[src/rtl/branch_resolve_unit_if.sv]
// Handshake bundle for branch_resolve_unit.
// Optional statistics outputs exist when BRANCH_STATS_EN is defined.
interface branch_resolve_unit_if #(
  parameter int XLEN = 32
`ifdef BRANCH_STATS_EN
  , parameter int CNT_W = 32
`endif
);
  logic            in_valid;
  logic            in_ready;
  logic [2:0]      func3;
  logic [XLEN-1:0] rs1;
  logic [XLEN-1:0] rs2;
  logic [XLEN-1:0] pc;
  logic [XLEN-1:0] imm;
  logic            pred_taken;
  logic            flush;
  logic            out_valid;
  logic            out_ready;
  logic            out_taken;
  logic [XLEN-1:0] out_next_pc;
  logic            out_mispredict;
  logic            out_illegal;
`ifdef BRANCH_STATS_EN
  logic [CNT_W-1:0] stat_branches;
  logic [CNT_W-1:0] stat_taken;
  logic [CNT_W-1:0] stat_mispredict;

  modport master (
    output in_valid, func3, rs1, rs2, pc, imm,
    output pred_taken, flush, out_ready,
    input  in_ready, out_valid, out_taken,
    input  out_next_pc, out_mispredict, out_illegal,
    input  stat_branches, stat_taken, stat_mispredict
  );

  modport slave (
    input  in_valid, func3, rs1, rs2, pc, imm,
    input  pred_taken, flush, out_ready,
    output in_ready, out_valid, out_taken,
    output out_next_pc, out_mispredict, out_illegal,
    output stat_branches, stat_taken, stat_mispredict
  );
`else
  modport master (
    output in_valid, func3, rs1, rs2, pc, imm,
    output pred_taken, flush, out_ready,
    input  in_ready, out_valid, out_taken,
    input  out_next_pc, out_mispredict, out_illegal
  );

  modport slave (
    input  in_valid, func3, rs1, rs2, pc, imm,
    input  pred_taken, flush, out_ready,
    output in_ready, out_valid, out_taken,
    output out_next_pc, out_mispredict, out_illegal
  );
`endif
endinterface

[src/rtl/branch_resolve_unit.sv]
// Pipelined RV32I branch resolution: condition, target, mispredict.
// Define BRANCH_STATS_EN to add branch/taken/mispredict counters.
module branch_resolve_unit #(
  parameter int XLEN   = 32,
  parameter int STAGES = 1
`ifdef BRANCH_STATS_EN
  , parameter int CNT_W = 32
`endif
) (
  input logic                 clk,
  input logic                 rst,
  branch_resolve_unit_if.slave bus
);

  typedef struct packed {
    logic            taken;
    logic [XLEN-1:0] next_pc;
    logic            mispredict;
    logic            illegal;
  } res_t;

  logic            cond;
  logic            illegal;
  logic [XLEN-1:0] target;
  logic [XLEN-1:0] fall;
  res_t            res;

  logic [STAGES-1:0] valid_q;
  logic [STAGES-1:0] valid_d;
  res_t              pay_q [STAGES];
  res_t              pay_d [STAGES];
  logic [STAGES-1:0] rdy;

  // Evaluate the one condition selected by func3, plus both PCs
  always_comb begin
    cond    = 1'b0;
    illegal = 1'b0;
    unique case (bus.func3)
      3'b000:  cond = (bus.rs1 == bus.rs2);
      3'b001:  cond = (bus.rs1 != bus.rs2);
      3'b100:  cond = ($signed(bus.rs1) < $signed(bus.rs2));
      3'b101:  cond = ($signed(bus.rs1) >= $signed(bus.rs2));
      3'b110:  cond = (bus.rs1 < bus.rs2);
      3'b111:  cond = (bus.rs1 >= bus.rs2);
      default: illegal = 1'b1;
    endcase
    target         = bus.pc + bus.imm;
    fall           = bus.pc + XLEN'(4);
    res.taken      = cond;
    res.next_pc    = cond ? target : fall;
    res.mispredict = cond ^ bus.pred_taken;
    res.illegal    = illegal;
  end

  // A stage can load if it is empty or every stage after it drains
  for (genvar g = 0; g < STAGES; g++) begin : g_rdy
    assign rdy[g] = bus.out_ready
                  || (valid_q[STAGES-1:g] != '1);
  end

  // Shift beats forward where the next stage accepts; flush kills all
  always_comb begin
    valid_d = valid_q;
    pay_d   = pay_q;
    if (rdy[0]) begin
      valid_d[0] = bus.in_valid;
      pay_d[0]   = res;
    end
    for (int i = 1; i < STAGES; i++) begin
      if (rdy[i]) begin
        valid_d[i] = valid_q[i-1];
        pay_d[i]   = pay_q[i-1];
      end
    end
    if (bus.flush) begin
      valid_d = '0;
    end
  end

  // Stage registers
  always_ff @(posedge clk or posedge rst) begin
    if (rst) begin
      valid_q <= '0;
      for (int i = 0; i < STAGES; i++) begin
        pay_q[i] <= '0;
      end
    end else begin
      valid_q <= valid_d;
      pay_q   <= pay_d;
    end
  end

  assign bus.in_ready       = rdy[0];
  assign bus.out_valid      = valid_q[STAGES-1];
  assign bus.out_taken      = pay_q[STAGES-1].taken;
  assign bus.out_next_pc    = pay_q[STAGES-1].next_pc;
  assign bus.out_mispredict = pay_q[STAGES-1].mispredict;
  assign bus.out_illegal    = pay_q[STAGES-1].illegal;

`ifdef BRANCH_STATS_EN
  logic [CNT_W-1:0] br_q;
  logic [CNT_W-1:0] br_d;
  logic [CNT_W-1:0] tk_q;
  logic [CNT_W-1:0] tk_d;
  logic [CNT_W-1:0] mp_q;
  logic [CNT_W-1:0] mp_d;
  logic             fire;

  assign fire = valid_q[STAGES-1] && bus.out_ready
             && !pay_q[STAGES-1].illegal;

  // Count legal branches as they leave the unit
  always_comb begin
    br_d = br_q;
    tk_d = tk_q;
    mp_d = mp_q;
    if (fire) begin
      br_d = br_q + CNT_W'(1);
      if (pay_q[STAGES-1].taken) begin
        tk_d = tk_q + CNT_W'(1);
      end
      if (pay_q[STAGES-1].mispredict) begin
        mp_d = mp_q + CNT_W'(1);
      end
    end
  end

  // Counter registers
  always_ff @(posedge clk or posedge rst) begin
    if (rst) begin
      br_q <= '0;
      tk_q <= '0;
      mp_q <= '0;
    end else begin
      br_q <= br_d;
      tk_q <= tk_d;
      mp_q <= mp_d;
    end
  end

  assign bus.stat_branches   = br_q;
  assign bus.stat_taken      = tk_q;
  assign bus.stat_mispredict = mp_q;
`endif

endmodule

[src/flat_wrapper.sv]
// flat-port wrapper written by rule: the top's interface ports become plain ports
module branch_resolve_unit_flat 
#(
  parameter int XLEN   = 32,
  parameter int STAGES = 1

)
  (clk, rst, bus_in_valid, bus_func3, bus_rs1, bus_rs2, bus_pc, bus_imm, bus_pred_taken, bus_flush, bus_out_ready, bus_in_ready, bus_out_valid, bus_out_taken, bus_out_next_pc, bus_out_mispredict, bus_out_illegal);
  branch_resolve_unit_if #(.XLEN(XLEN)) bus_i ();
  input logic clk;
  input logic rst;
  input wire logic [$bits(bus_i.in_valid)-1:0] bus_in_valid;
  input wire logic [$bits(bus_i.func3)-1:0] bus_func3;
  input wire logic [$bits(bus_i.rs1)-1:0] bus_rs1;
  input wire logic [$bits(bus_i.rs2)-1:0] bus_rs2;
  input wire logic [$bits(bus_i.pc)-1:0] bus_pc;
  input wire logic [$bits(bus_i.imm)-1:0] bus_imm;
  input wire logic [$bits(bus_i.pred_taken)-1:0] bus_pred_taken;
  input wire logic [$bits(bus_i.flush)-1:0] bus_flush;
  input wire logic [$bits(bus_i.out_ready)-1:0] bus_out_ready;
  output wire logic [$bits(bus_i.in_ready)-1:0] bus_in_ready;
  output wire logic [$bits(bus_i.out_valid)-1:0] bus_out_valid;
  output wire logic [$bits(bus_i.out_taken)-1:0] bus_out_taken;
  output wire logic [$bits(bus_i.out_next_pc)-1:0] bus_out_next_pc;
  output wire logic [$bits(bus_i.out_mispredict)-1:0] bus_out_mispredict;
  output wire logic [$bits(bus_i.out_illegal)-1:0] bus_out_illegal;
  assign bus_i.in_valid = bus_in_valid;
  assign bus_i.func3 = bus_func3;
  assign bus_i.rs1 = bus_rs1;
  assign bus_i.rs2 = bus_rs2;
  assign bus_i.pc = bus_pc;
  assign bus_i.imm = bus_imm;
  assign bus_i.pred_taken = bus_pred_taken;
  assign bus_i.flush = bus_flush;
  assign bus_i.out_ready = bus_out_ready;
  assign bus_in_ready = bus_i.in_ready;
  assign bus_out_valid = bus_i.out_valid;
  assign bus_out_taken = bus_i.out_taken;
  assign bus_out_next_pc = bus_i.out_next_pc;
  assign bus_out_mispredict = bus_i.out_mispredict;
  assign bus_out_illegal = bus_i.out_illegal;
  branch_resolve_unit #(.XLEN(XLEN), .STAGES(STAGES)) u_core (.clk(clk), .rst(rst), .bus(bus_i));
endmodule
[config.mk]
export PLATFORM = asap7
export DESIGN_NAME = branch_resolve_unit_flat
export DESIGN_NICKNAME = d
export VERILOG_FILES = /design/src/rtl/branch_resolve_unit_if.sv /design/src/rtl/branch_resolve_unit.sv /design/src/flat_wrapper.sv
export SDC_FILE = /design/constraint.sdc
export NUM_CORES = 1
export LEC_CHECK = 0
export BUFFER_PORTS_ARGS = -buffer_cell BUFx2_ASAP7_75t_R
export CAP_MARGIN = 20
export CORE_MARGIN = 1.2
export CORE_UTILIZATION = 40
export CORNER = BC
export CTS_CLUSTER_SIZE = 12
export DETAILED_ROUTE_END_ITERATION = 8
export PLACE_DENSITY_LB_ADDON = 0.3
export SYNTH_ARGS = -nofsm -noshare
export SYNTH_HDL_FRONTEND = slang
export SYNTH_SLANG_ARGS = --single-unit
[constraint.sdc]
# times in ps, capacitances in fF
create_clock -name clk -period 900 [get_ports clk]
set_input_delay 90 -clock clk [delete_from_list [all_inputs] [get_ports clk]]
set_output_delay 90 -clock clk [all_outputs]
set_load 2 [all_outputs]
==> impl_results.md, run 1 <==
- Sum of routed wire segments on M2: slightly below 800 um
- Row count: 55
- Mapped Area: 92.88 sq um
- RSZ-0062 raised after global routing: no
- # DRC: 0
- WP data arrival: between 400 and 500 ps
- Layout cell share with drive strength beyond 1: a little under three fifths
- DR iter-0 viols: 112
- M3 WL: 908 um
- Die H: roughly 18 um
- Vias in the first global route: around 6900
- Status: completed
- Synth Flop Type: DFFASRHQNx1
- Post-synthesis sequential area ratio: approximately 15%
- Hold_buf cts: 0
- Register share of total power: between 20% and 30%
- Buffer depth of the longest clock path: 2
- Total Wirelength: about 2100 um
- Layout Nets: between 1000 and 1500
- Total track usage: 7.916%
- Synth-to-Final Area Change: 16.81%
- Worst setup path category: in2reg
- Yosys warnings: 1
- Ys async rst share: 100.0%
- Peak supply drop: between 1 and 1.5 mV
- Clock skew: 1.579 ps
- Reg2reg end: u_core.bus.out_next_pc[16]
- Max Clk Rate: roughly 2.3 GHz
- Die area: ~310 sq um
- CTS tree: built
- Post-Syn Area per Cell: approximately 0.12 sq um
- Clk slew on worst S/H paths: between 15 and 20 ps
- Relative slew slack: a little over half
- Crit path from: bus_rs2[28]
- Switch share: a little under two fifths
- Crit share post-route: 47.70%
- Worst R2R Setup Slack: ~640 ps
- Worst-path fanout max: 56
- Core area: between 200 and 250 sq um
- Maxcap violations: 0
- Final hold vios: 0
- Startpoint class of the critical path: input port
- Storage element area: 13.65 sq um
- M4 WL post-DR: ~260 um
- Post-layout util: approximately 48%
- Hold Path Class: reg2reg
- CP Capture Type: register
- Critical path endpoint: u_core.bus.out_next_pc[30]
- Clk pwr share: between 10% and 20%
- Switch Pwr: approximately 0.00012 W
- # fillers: roughly 1300
- Diode count: 0
- Vias per cell: between 6 and 7
- CTS Buf Count: 5
- Fin Setup TNS: 0 ps
- Crit path time final: about 430 ps
- Post-synthesis cell type count: 49
- H-tree depth: 2
- First-pass GRT wire length: between 3000 and 4000 um
- Pint: between 0.00015 and 0.0002 W
- Grt ovf: 0
- Worst Hold Depth: 1
- Reg2reg start: u_core.bus.out_valid
- Clock Sinks: 36
- Post-CTS Setup Bufs: 0
- Number of cells on the worst reg-to-reg path: 7
- Yosys reg bits: 36
- Pre-antenna DRT Iters: 4
- Vias: between 7000 and 8000
- Wire per inst: 1.933 um
- Cts repair resizes: 0
- Tightest Pin Transition: between 100 and 150 ps
- Worst-Skew Late Latency: about 42 ps
- Post-Syn Instances: about 770
- P_leak: around 71 nW
- Pin count of the biggest net entering global routing: 57
- Final setup violation count: 0
- Starting density of the core: approximately 41%
- DP HPWL: between 1500 and 2000 um
- Die X: 17.64 um
- Antenna Violating Nets Remaining: 0
- Slew Limit Fails: 0
- Req. time, crit path: just over 900 ps
- Top Ports: roughly 170
- Multi-input combinational cell area: 71.78 sq um
- IO Port Bufs: 173
- CTS root buf: BUFx4
- Comb power frac: a little over three fifths
- P per Cell Area: roughly 2900 nW/um^2
- Gpl congestion: roughly 0.56
[layout make-up]
type / count / share of cell area, %
clock buffers: 6 / 0.6854
well taps: 110 / 2.957
multi-input cells: 600 / 66.16
flip-flops and latches: 36 / 12.58
inverters: 97 / 3.911
clock inverters: 2 / 0.1478
tie cells: 36 / 1.451
repair buffers: 177 / 12.11
[kinds of logic (layout without fill, tap and decap cells)]
family / Yosys count / after routing / synth area share, %
flops: 36 / 36 / 14.69
other cells: 1 / 36 / 0.04710
fa+ha+maj: 39 / 39 / 5.589
buf+inv: 128 / 282 / 7.975
simple gates: 281 / 281 / 28.84
xor+xnor: 112 / 112 / 19.36
compound gates: 168 / 168 / 23.50
[critical path, cell delays in order]
cell,delay (ps)
BUFx2,14
XNOR2x2,23
AND4x2,30
AND4x1,29
AND4x1,27
AND4x1,22
AO21x2,18
NOR3x1,10
OR4x2,52
BUFx3,63
NAND2x1,36
OA211x2,27
[cells in the final DEF (no fill, tap or decap), drive strengths merged]
cell type | Yosys | final
TIEHI | 1 | 36
OA21 | 22 | 22
XOR2 | 53 | 53
AND4 | 28 | 28
BUF | 31 | 183
AO21 | 44 | 44
OAI21 | 11 | 11
AND5 | 6 | 6
DFFASRHQN | 36 | 36
AOI211 | 2 | 2
AO22 | 11 | 11
MAJ | 38 | 38
OA22 | 3 | 3
AND2 | 85 | 85
AOI21 | 7 | 7
OR4 | 3 | 3
OA31 | 6 | 6
XNOR2 | 59 | 59
AO32 | 3 | 3
AO31 | 17 | 17
NOR2 | 14 | 14
OA211 | 25 | 25
AO221 | 9 | 9
AOI221 | 2 | 2
NOR3 | 5 | 5
AO211 | 2 | 2
OR2 | 26 | 26
OR3 | 20 | 20
AOI22 | 1 | 1
OAI22 | 2 | 2
AND3 | 38 | 38
FA | 1 | 1
NAND2 | 54 | 54
OA222 | 1 | 1
NAND3 | 2 | 2
INV | 97 | 99
[flip-flops by register name, indices dropped and copies added (netlist names)]
register	cells
u_core.bus.out_valid	1
u_core.bus.out_illegal	1
u_core.bus.out_taken	1
u_core.bus.out_next_pc	32
u_core.bus.out_mispredict	1
[per-stage QoR]
stage	std cells	setup WS [ps]	total power [W]	cell area, sq um	hold WS, ps
6_report	1064	470.7	0.0003138	108.5	38.46
5_1_grt	1064	465.0	0.0003262	108.5	40.91
4_1_cts	1063	475.7	0.0003157	108.2	39.15
3_5_place_dp	1055	432.3	0.0002710	107.3	39.00
3_3_place_gp	1055	432.9	0.0002701	107.3	39.29
2_1_floorplan	800	541.2	0.0002308	94.41	37.02
[Yosys cell counts, types with 25 or more instances]
library cell / n / area share, %
AND2x2: 85 / 8.0
AND3x1: 37 / 3.5
AND4x1: 25 / 2.7
AO21x1: 43 / 4.1
DFFASRHQNx1: 36 / 15
INVx1: 97 / 4.6
MAJx2: 38 / 5.4
NAND2x1: 48 / 4.5
OA211x2: 25 / 3.1
OR2x2: 26 / 2.4
XNOR2x2: 58 / 10
XOR2x2: 53 / 9.2
[routing by layer]
metal	vias up	part of all wire [%]	GRT usage (%)
M1	2953	-	-
M2	3762	37	16.85
M3	345	44	15.10
M4	77	13	4.129
M5	2	5.7	2.773
M6	0	0	0
M7	-	0	0
[power by group through the flow]
stage                     combinational, W  clock [W]  sequential, W
final                             0.000198  0.0000449      0.0000708
after global routing              0.000208  0.0000472      0.0000714
after CTS                         0.000199  0.0000457      0.0000711
after detailed placement          0.000199          0      0.0000725
after global placement            0.000198          0      0.0000723
after floorplan                   0.000159          0      0.0000718
[how the worst min path moves through the flow]
| stage | from | to | slack (ps) |
|---|---|---|---|
| floorplan | u_core.bus.out_taken | u_core.bus.out_taken | 37 |
| global placement | u_core.bus.out_taken | u_core.bus.out_taken | 39 |
| detailed placement | u_core.bus.out_taken | u_core.bus.out_taken | 39 |
| CTS | u_core.bus.out_taken | u_core.bus.out_taken | 39 |
| global route | u_core.bus.out_taken | u_core.bus.out_taken | 41 |
| finish | u_core.bus.out_taken | u_core.bus.out_taken | 38 |
Power figures use the tool's default switching activity.
==> run 2, diff against run 1 <==
ABC_AREA = 1   (was not set)
clock period = 380 ps   (was 900 ps; I/O delays follow)
==> impl_results.md, run 2 <==
- First-pass GRT wire length: 3854 um (+19%)
- Worst setup path category: in2reg
- Mapped Area: 115.1 sq um (+24%)
- WP data arrival: 281 ps (-178 ps)
- Post-Syn Instances: 1083 (+42%)
- Highest-delay cell along the critical path: BUFx6f
- Maxcap violations: 0 (unchanged)
- Peak supply drop: 2.215 mV (+99%)
- M4 Use GR: 1.423% (-2.7 points)
- Tightest Pin Transition: 129.1 ps (-19.05 ps)
- Buffer depth of the longest clock path: 2 (unchanged)
- Post-CTS Setup Bufs: 0 (unchanged)
- Layout cell share with drive strength beyond 1: 31.46% (-25 points)
- Worst slack at placement: 82.23 ps (-350.1 ps)
- Fin Setup TNS: 0 ps (unchanged)
- Antenna Violating Nets Remaining: 0 (unchanged)
- Clk slew on worst S/H paths: 18 ps (about the same)
- Worst-path fanout max: 33 (-41%)
- Synth Flop Type: DFFASRHQNx1
- Routing usage on M2: 17.58% (+0.73 points)
- Relative slew slack: 59.66% (+6.0 points)
- PnR Total Power: 0.0008233 W (+160%)
- P_leak: 79.40 nW (+11%)
- Layout Nets: 1415 (+30%)
- Post-synthesis cell type count: 33 (-33%)
- GR peak layer: M2
- Final WS setup: 127.1 ps (-343.5 ps)
- Synth top cells by count: INVx1, NAND2x1, NOR2x1, AOI21x1, OAI21x1
- Die area: 375.0 sq um (+21%)
- Final hold vios: 0 (unchanged)
- CTS tree: built
- CP Cell Sequence: BUFx2 > XNOR2x1 > NAND2x2 > NOR2x1 > NAND2x1 > INVx2 > NAND2x2 > OAI21x1 > INVx1 > NOR2x1 > AOI21x1 > NAND3x2 > BUFx6f > NOR2x1 > OAI21x1 > NAND2x1
- Status: completed
- GR Util M3: 16.78% (+1.7 points)
- # fillers: 1660 (+31%)
- Crit path largest cell delay: 28 ps (-36 ps)
- Total track usage: 7.864% (-0.053 points)
- Non-Filler Instances: 1402 (+32%)
- Hold_buf cts: 0 (unchanged)
- Vias per cell: 6.107 (-9.0%)
- Diode count: 0 (unchanged)
- Top cell by count, worst path: NOR2x1
- Max reg flops: 32 (unchanged)
- RSZ-0062 raised after global routing: no
- Top-count cell post-synth: INVx1
- M3 WL: 1178 um (+30%)
- Ranking of synthesized cells by area: NAND2x1, AOI21x1, DFFASRHQNx1, NOR2x1, XOR2x2
- Commonest non-fill, non-tap cell in the layout: INVx1
- Vias in the first global route: 8425 (+23%)
- Die X: 19.37 um (+9.8%)
- Yosys warnings: 1 (unchanged)
- Clock Sinks: 36 (unchanged)
- # DRC: 0 (unchanged)
- Synth-to-Final Area Change: 14.78%
- Vias: 8562 (+20%)
- M4 WL post-DR: 166 um (-36%)
- Sum of routed wire segments on M2: 925 um (+20%)
- H-tree depth: 2 (unchanged)
- Core area: 282.9 sq um (+26%)
- Top Ports: 174 (unchanged)
- CP Capture Type: register
- Pre-antenna DRT Iters: 3 (-1)
- Post-synthesis sequential area ratio: 11.85% (-2.8 points)
- Worst-Skew Late Latency: 42 ps (about the same)
- Most frequent cells in the layout: INVx1, NAND2x1, BUFx2
- Pin count of the biggest net entering global routing: 62 (+8.8%)
- Wire per inst: 1.697 um (-12%)
- Dpl cells: 1394 (+32%)
- Row count: 62 (+13%)
- Gpl congestion: 0.5449 (-2.6%)
- Yosys reg bits: 36 (unchanged)
- Req. time, crit path: 408 ps (-521 ps)
- P per Cell Area: 6230 nW/um^2 (+120%)
- Final setup violation count: 0 (unchanged)
- Slew Limit Fails: 0 (unchanged)
- Max Clk Rate: 3.955 GHz
- Grt ovf: 0 (unchanged)
- Synth area leader: NAND2x1
- Ys async rst share: 100.0% (unchanged)
- Post-Syn Area per Cell: 0.1063 sq um (-12%)
- Starting density of the core: 40.69% (-0.52 points)
- Startpoint class of the critical path: input port
- Yosys top cell area share: 13.30% (-1.4 points)
- Crit path time final: ~250 ps
- DP HPWL: 2156 um (+23%)
- Total Wirelength: 2379 um (+16%)
- Clock skew: 1.449 ps (-0.1299 ps)
- CTS root buf: BUFx4
- Crit share post-route: roughly two thirds
- Cts repair resizes: 0 (unchanged)
- CTS Buf Count: 5 (unchanged)
- Die H: 19.37 um (+9.8%)
- DR iter-0 viols: 96 (-14%)
- Hold Path Class: in2reg
- IO Port Bufs: 173 (unchanged)
run 2: cell types whose count changed in the layout (fill, tap and decap cells not counted), moves of 18 or more:
cell	change
NAND2x1	+127
OA211x2	-25
AND3x1	-18
XOR2x2	+20
OR2x2	-19
AOI21x1	+110
NOR2x1	+125
AO21x1	-20
MAJx2	-35
INVx1	+107
OR3x1	-20
OAI21x1	+88
AND4x1	-24
run 2: final cells by class:
class | count | area [sq um] | area share (%)
Clock buffer | 6 | 0.5832 | 0.4413
Clock inverter | 2 | 0.1895 | 0.1434
Inverter | 208 | 9.185 | 6.951
Tap cell | 124 | 3.616 | 2.736
Multi-Input combinational cell | 813 | 90.08 | 68.16
Timing Repair Buffer | 177 | 13.28 | 10.05
Tie cell | 36 | 1.575 | 1.192
Sequential cell | 36 | 13.65 | 10.33
run 2: report_power, final:
part / internal (W) / leakage [nW] / switching (W)
sequential: 0.000157 / 4.26 / 0.0000150
clock: 0.0000388 / 0.571 / 0.0000561
combinational: 0.000243 / 74.6 / 0.000314
total: 0.000438 / 79.4 / 0.000385
run 2: path summary, 6_finish.rpt:
kind / start / slack (ps) / cells past startpoint / to
max: bus_rs2[14] / 127 / 16 / u_core.bus.out_next_pc[25]
min: bus_flush / 8 / 3 / u_core.bus.out_valid
max reg2reg: u_core.bus.out_valid / 192 / 5 / u_core.bus.out_next_pc[16]
min reg2reg: u_core.bus.out_illegal / 48 / 2 / u_core.bus.out_illegal
max in group asynchronous: rst / 312 / 3 / u_core.bus.out_next_pc[25]
min in group asynchronous: rst / 11 / 2 / u_core.bus.out_next_pc[11]
run 2: stage by stage:
| stage | utilization (%) | hold slack, ps | cell area, sq um |
|---|---|---|---|
| after floorplan | - | 41.00 | 116.7 |
| after detailed placement | 46.43 | 47.97 | 131.4 |
| final | 46.71 | 8.002 | 132.2 |
| after global placement | 46.30 | 47.85 | 131.0 |
| after CTS | 46.71 | 6.488 | 132.2 |
| after global routing | 46.71 | 6.695 | 132.2 |
run 2: cell families after synthesis:
| logic type | count (synthesis) | share of synthesized area [%] |
|---|---|---|
| simple gates | 441 | 36.25 |
| compound gates | 247 | 24.46 |
| buf+inv | 233 | 9.928 |
| xor+xnor | 121 | 16.94 |
| flops | 36 | 11.85 |
| fa+ha+maj | 4 | 0.5192 |
| other cells | 1 | 0.03799 |
run 2: layer usage:
metal,share of wire (%),vias up
M1,-,3650
M2,39,4507
M3,50,316
M4,7.0,89
M5,4.5,0
M6,0,0
M7,0,-
run 2: worst max-delay path: cells and delay by family:
kind | cells | cell delay, ps
simple gates | 8 | 107
xor+xnor | 1 | 20
buf+inv | 4 | 66
compound gates | 3 | 38
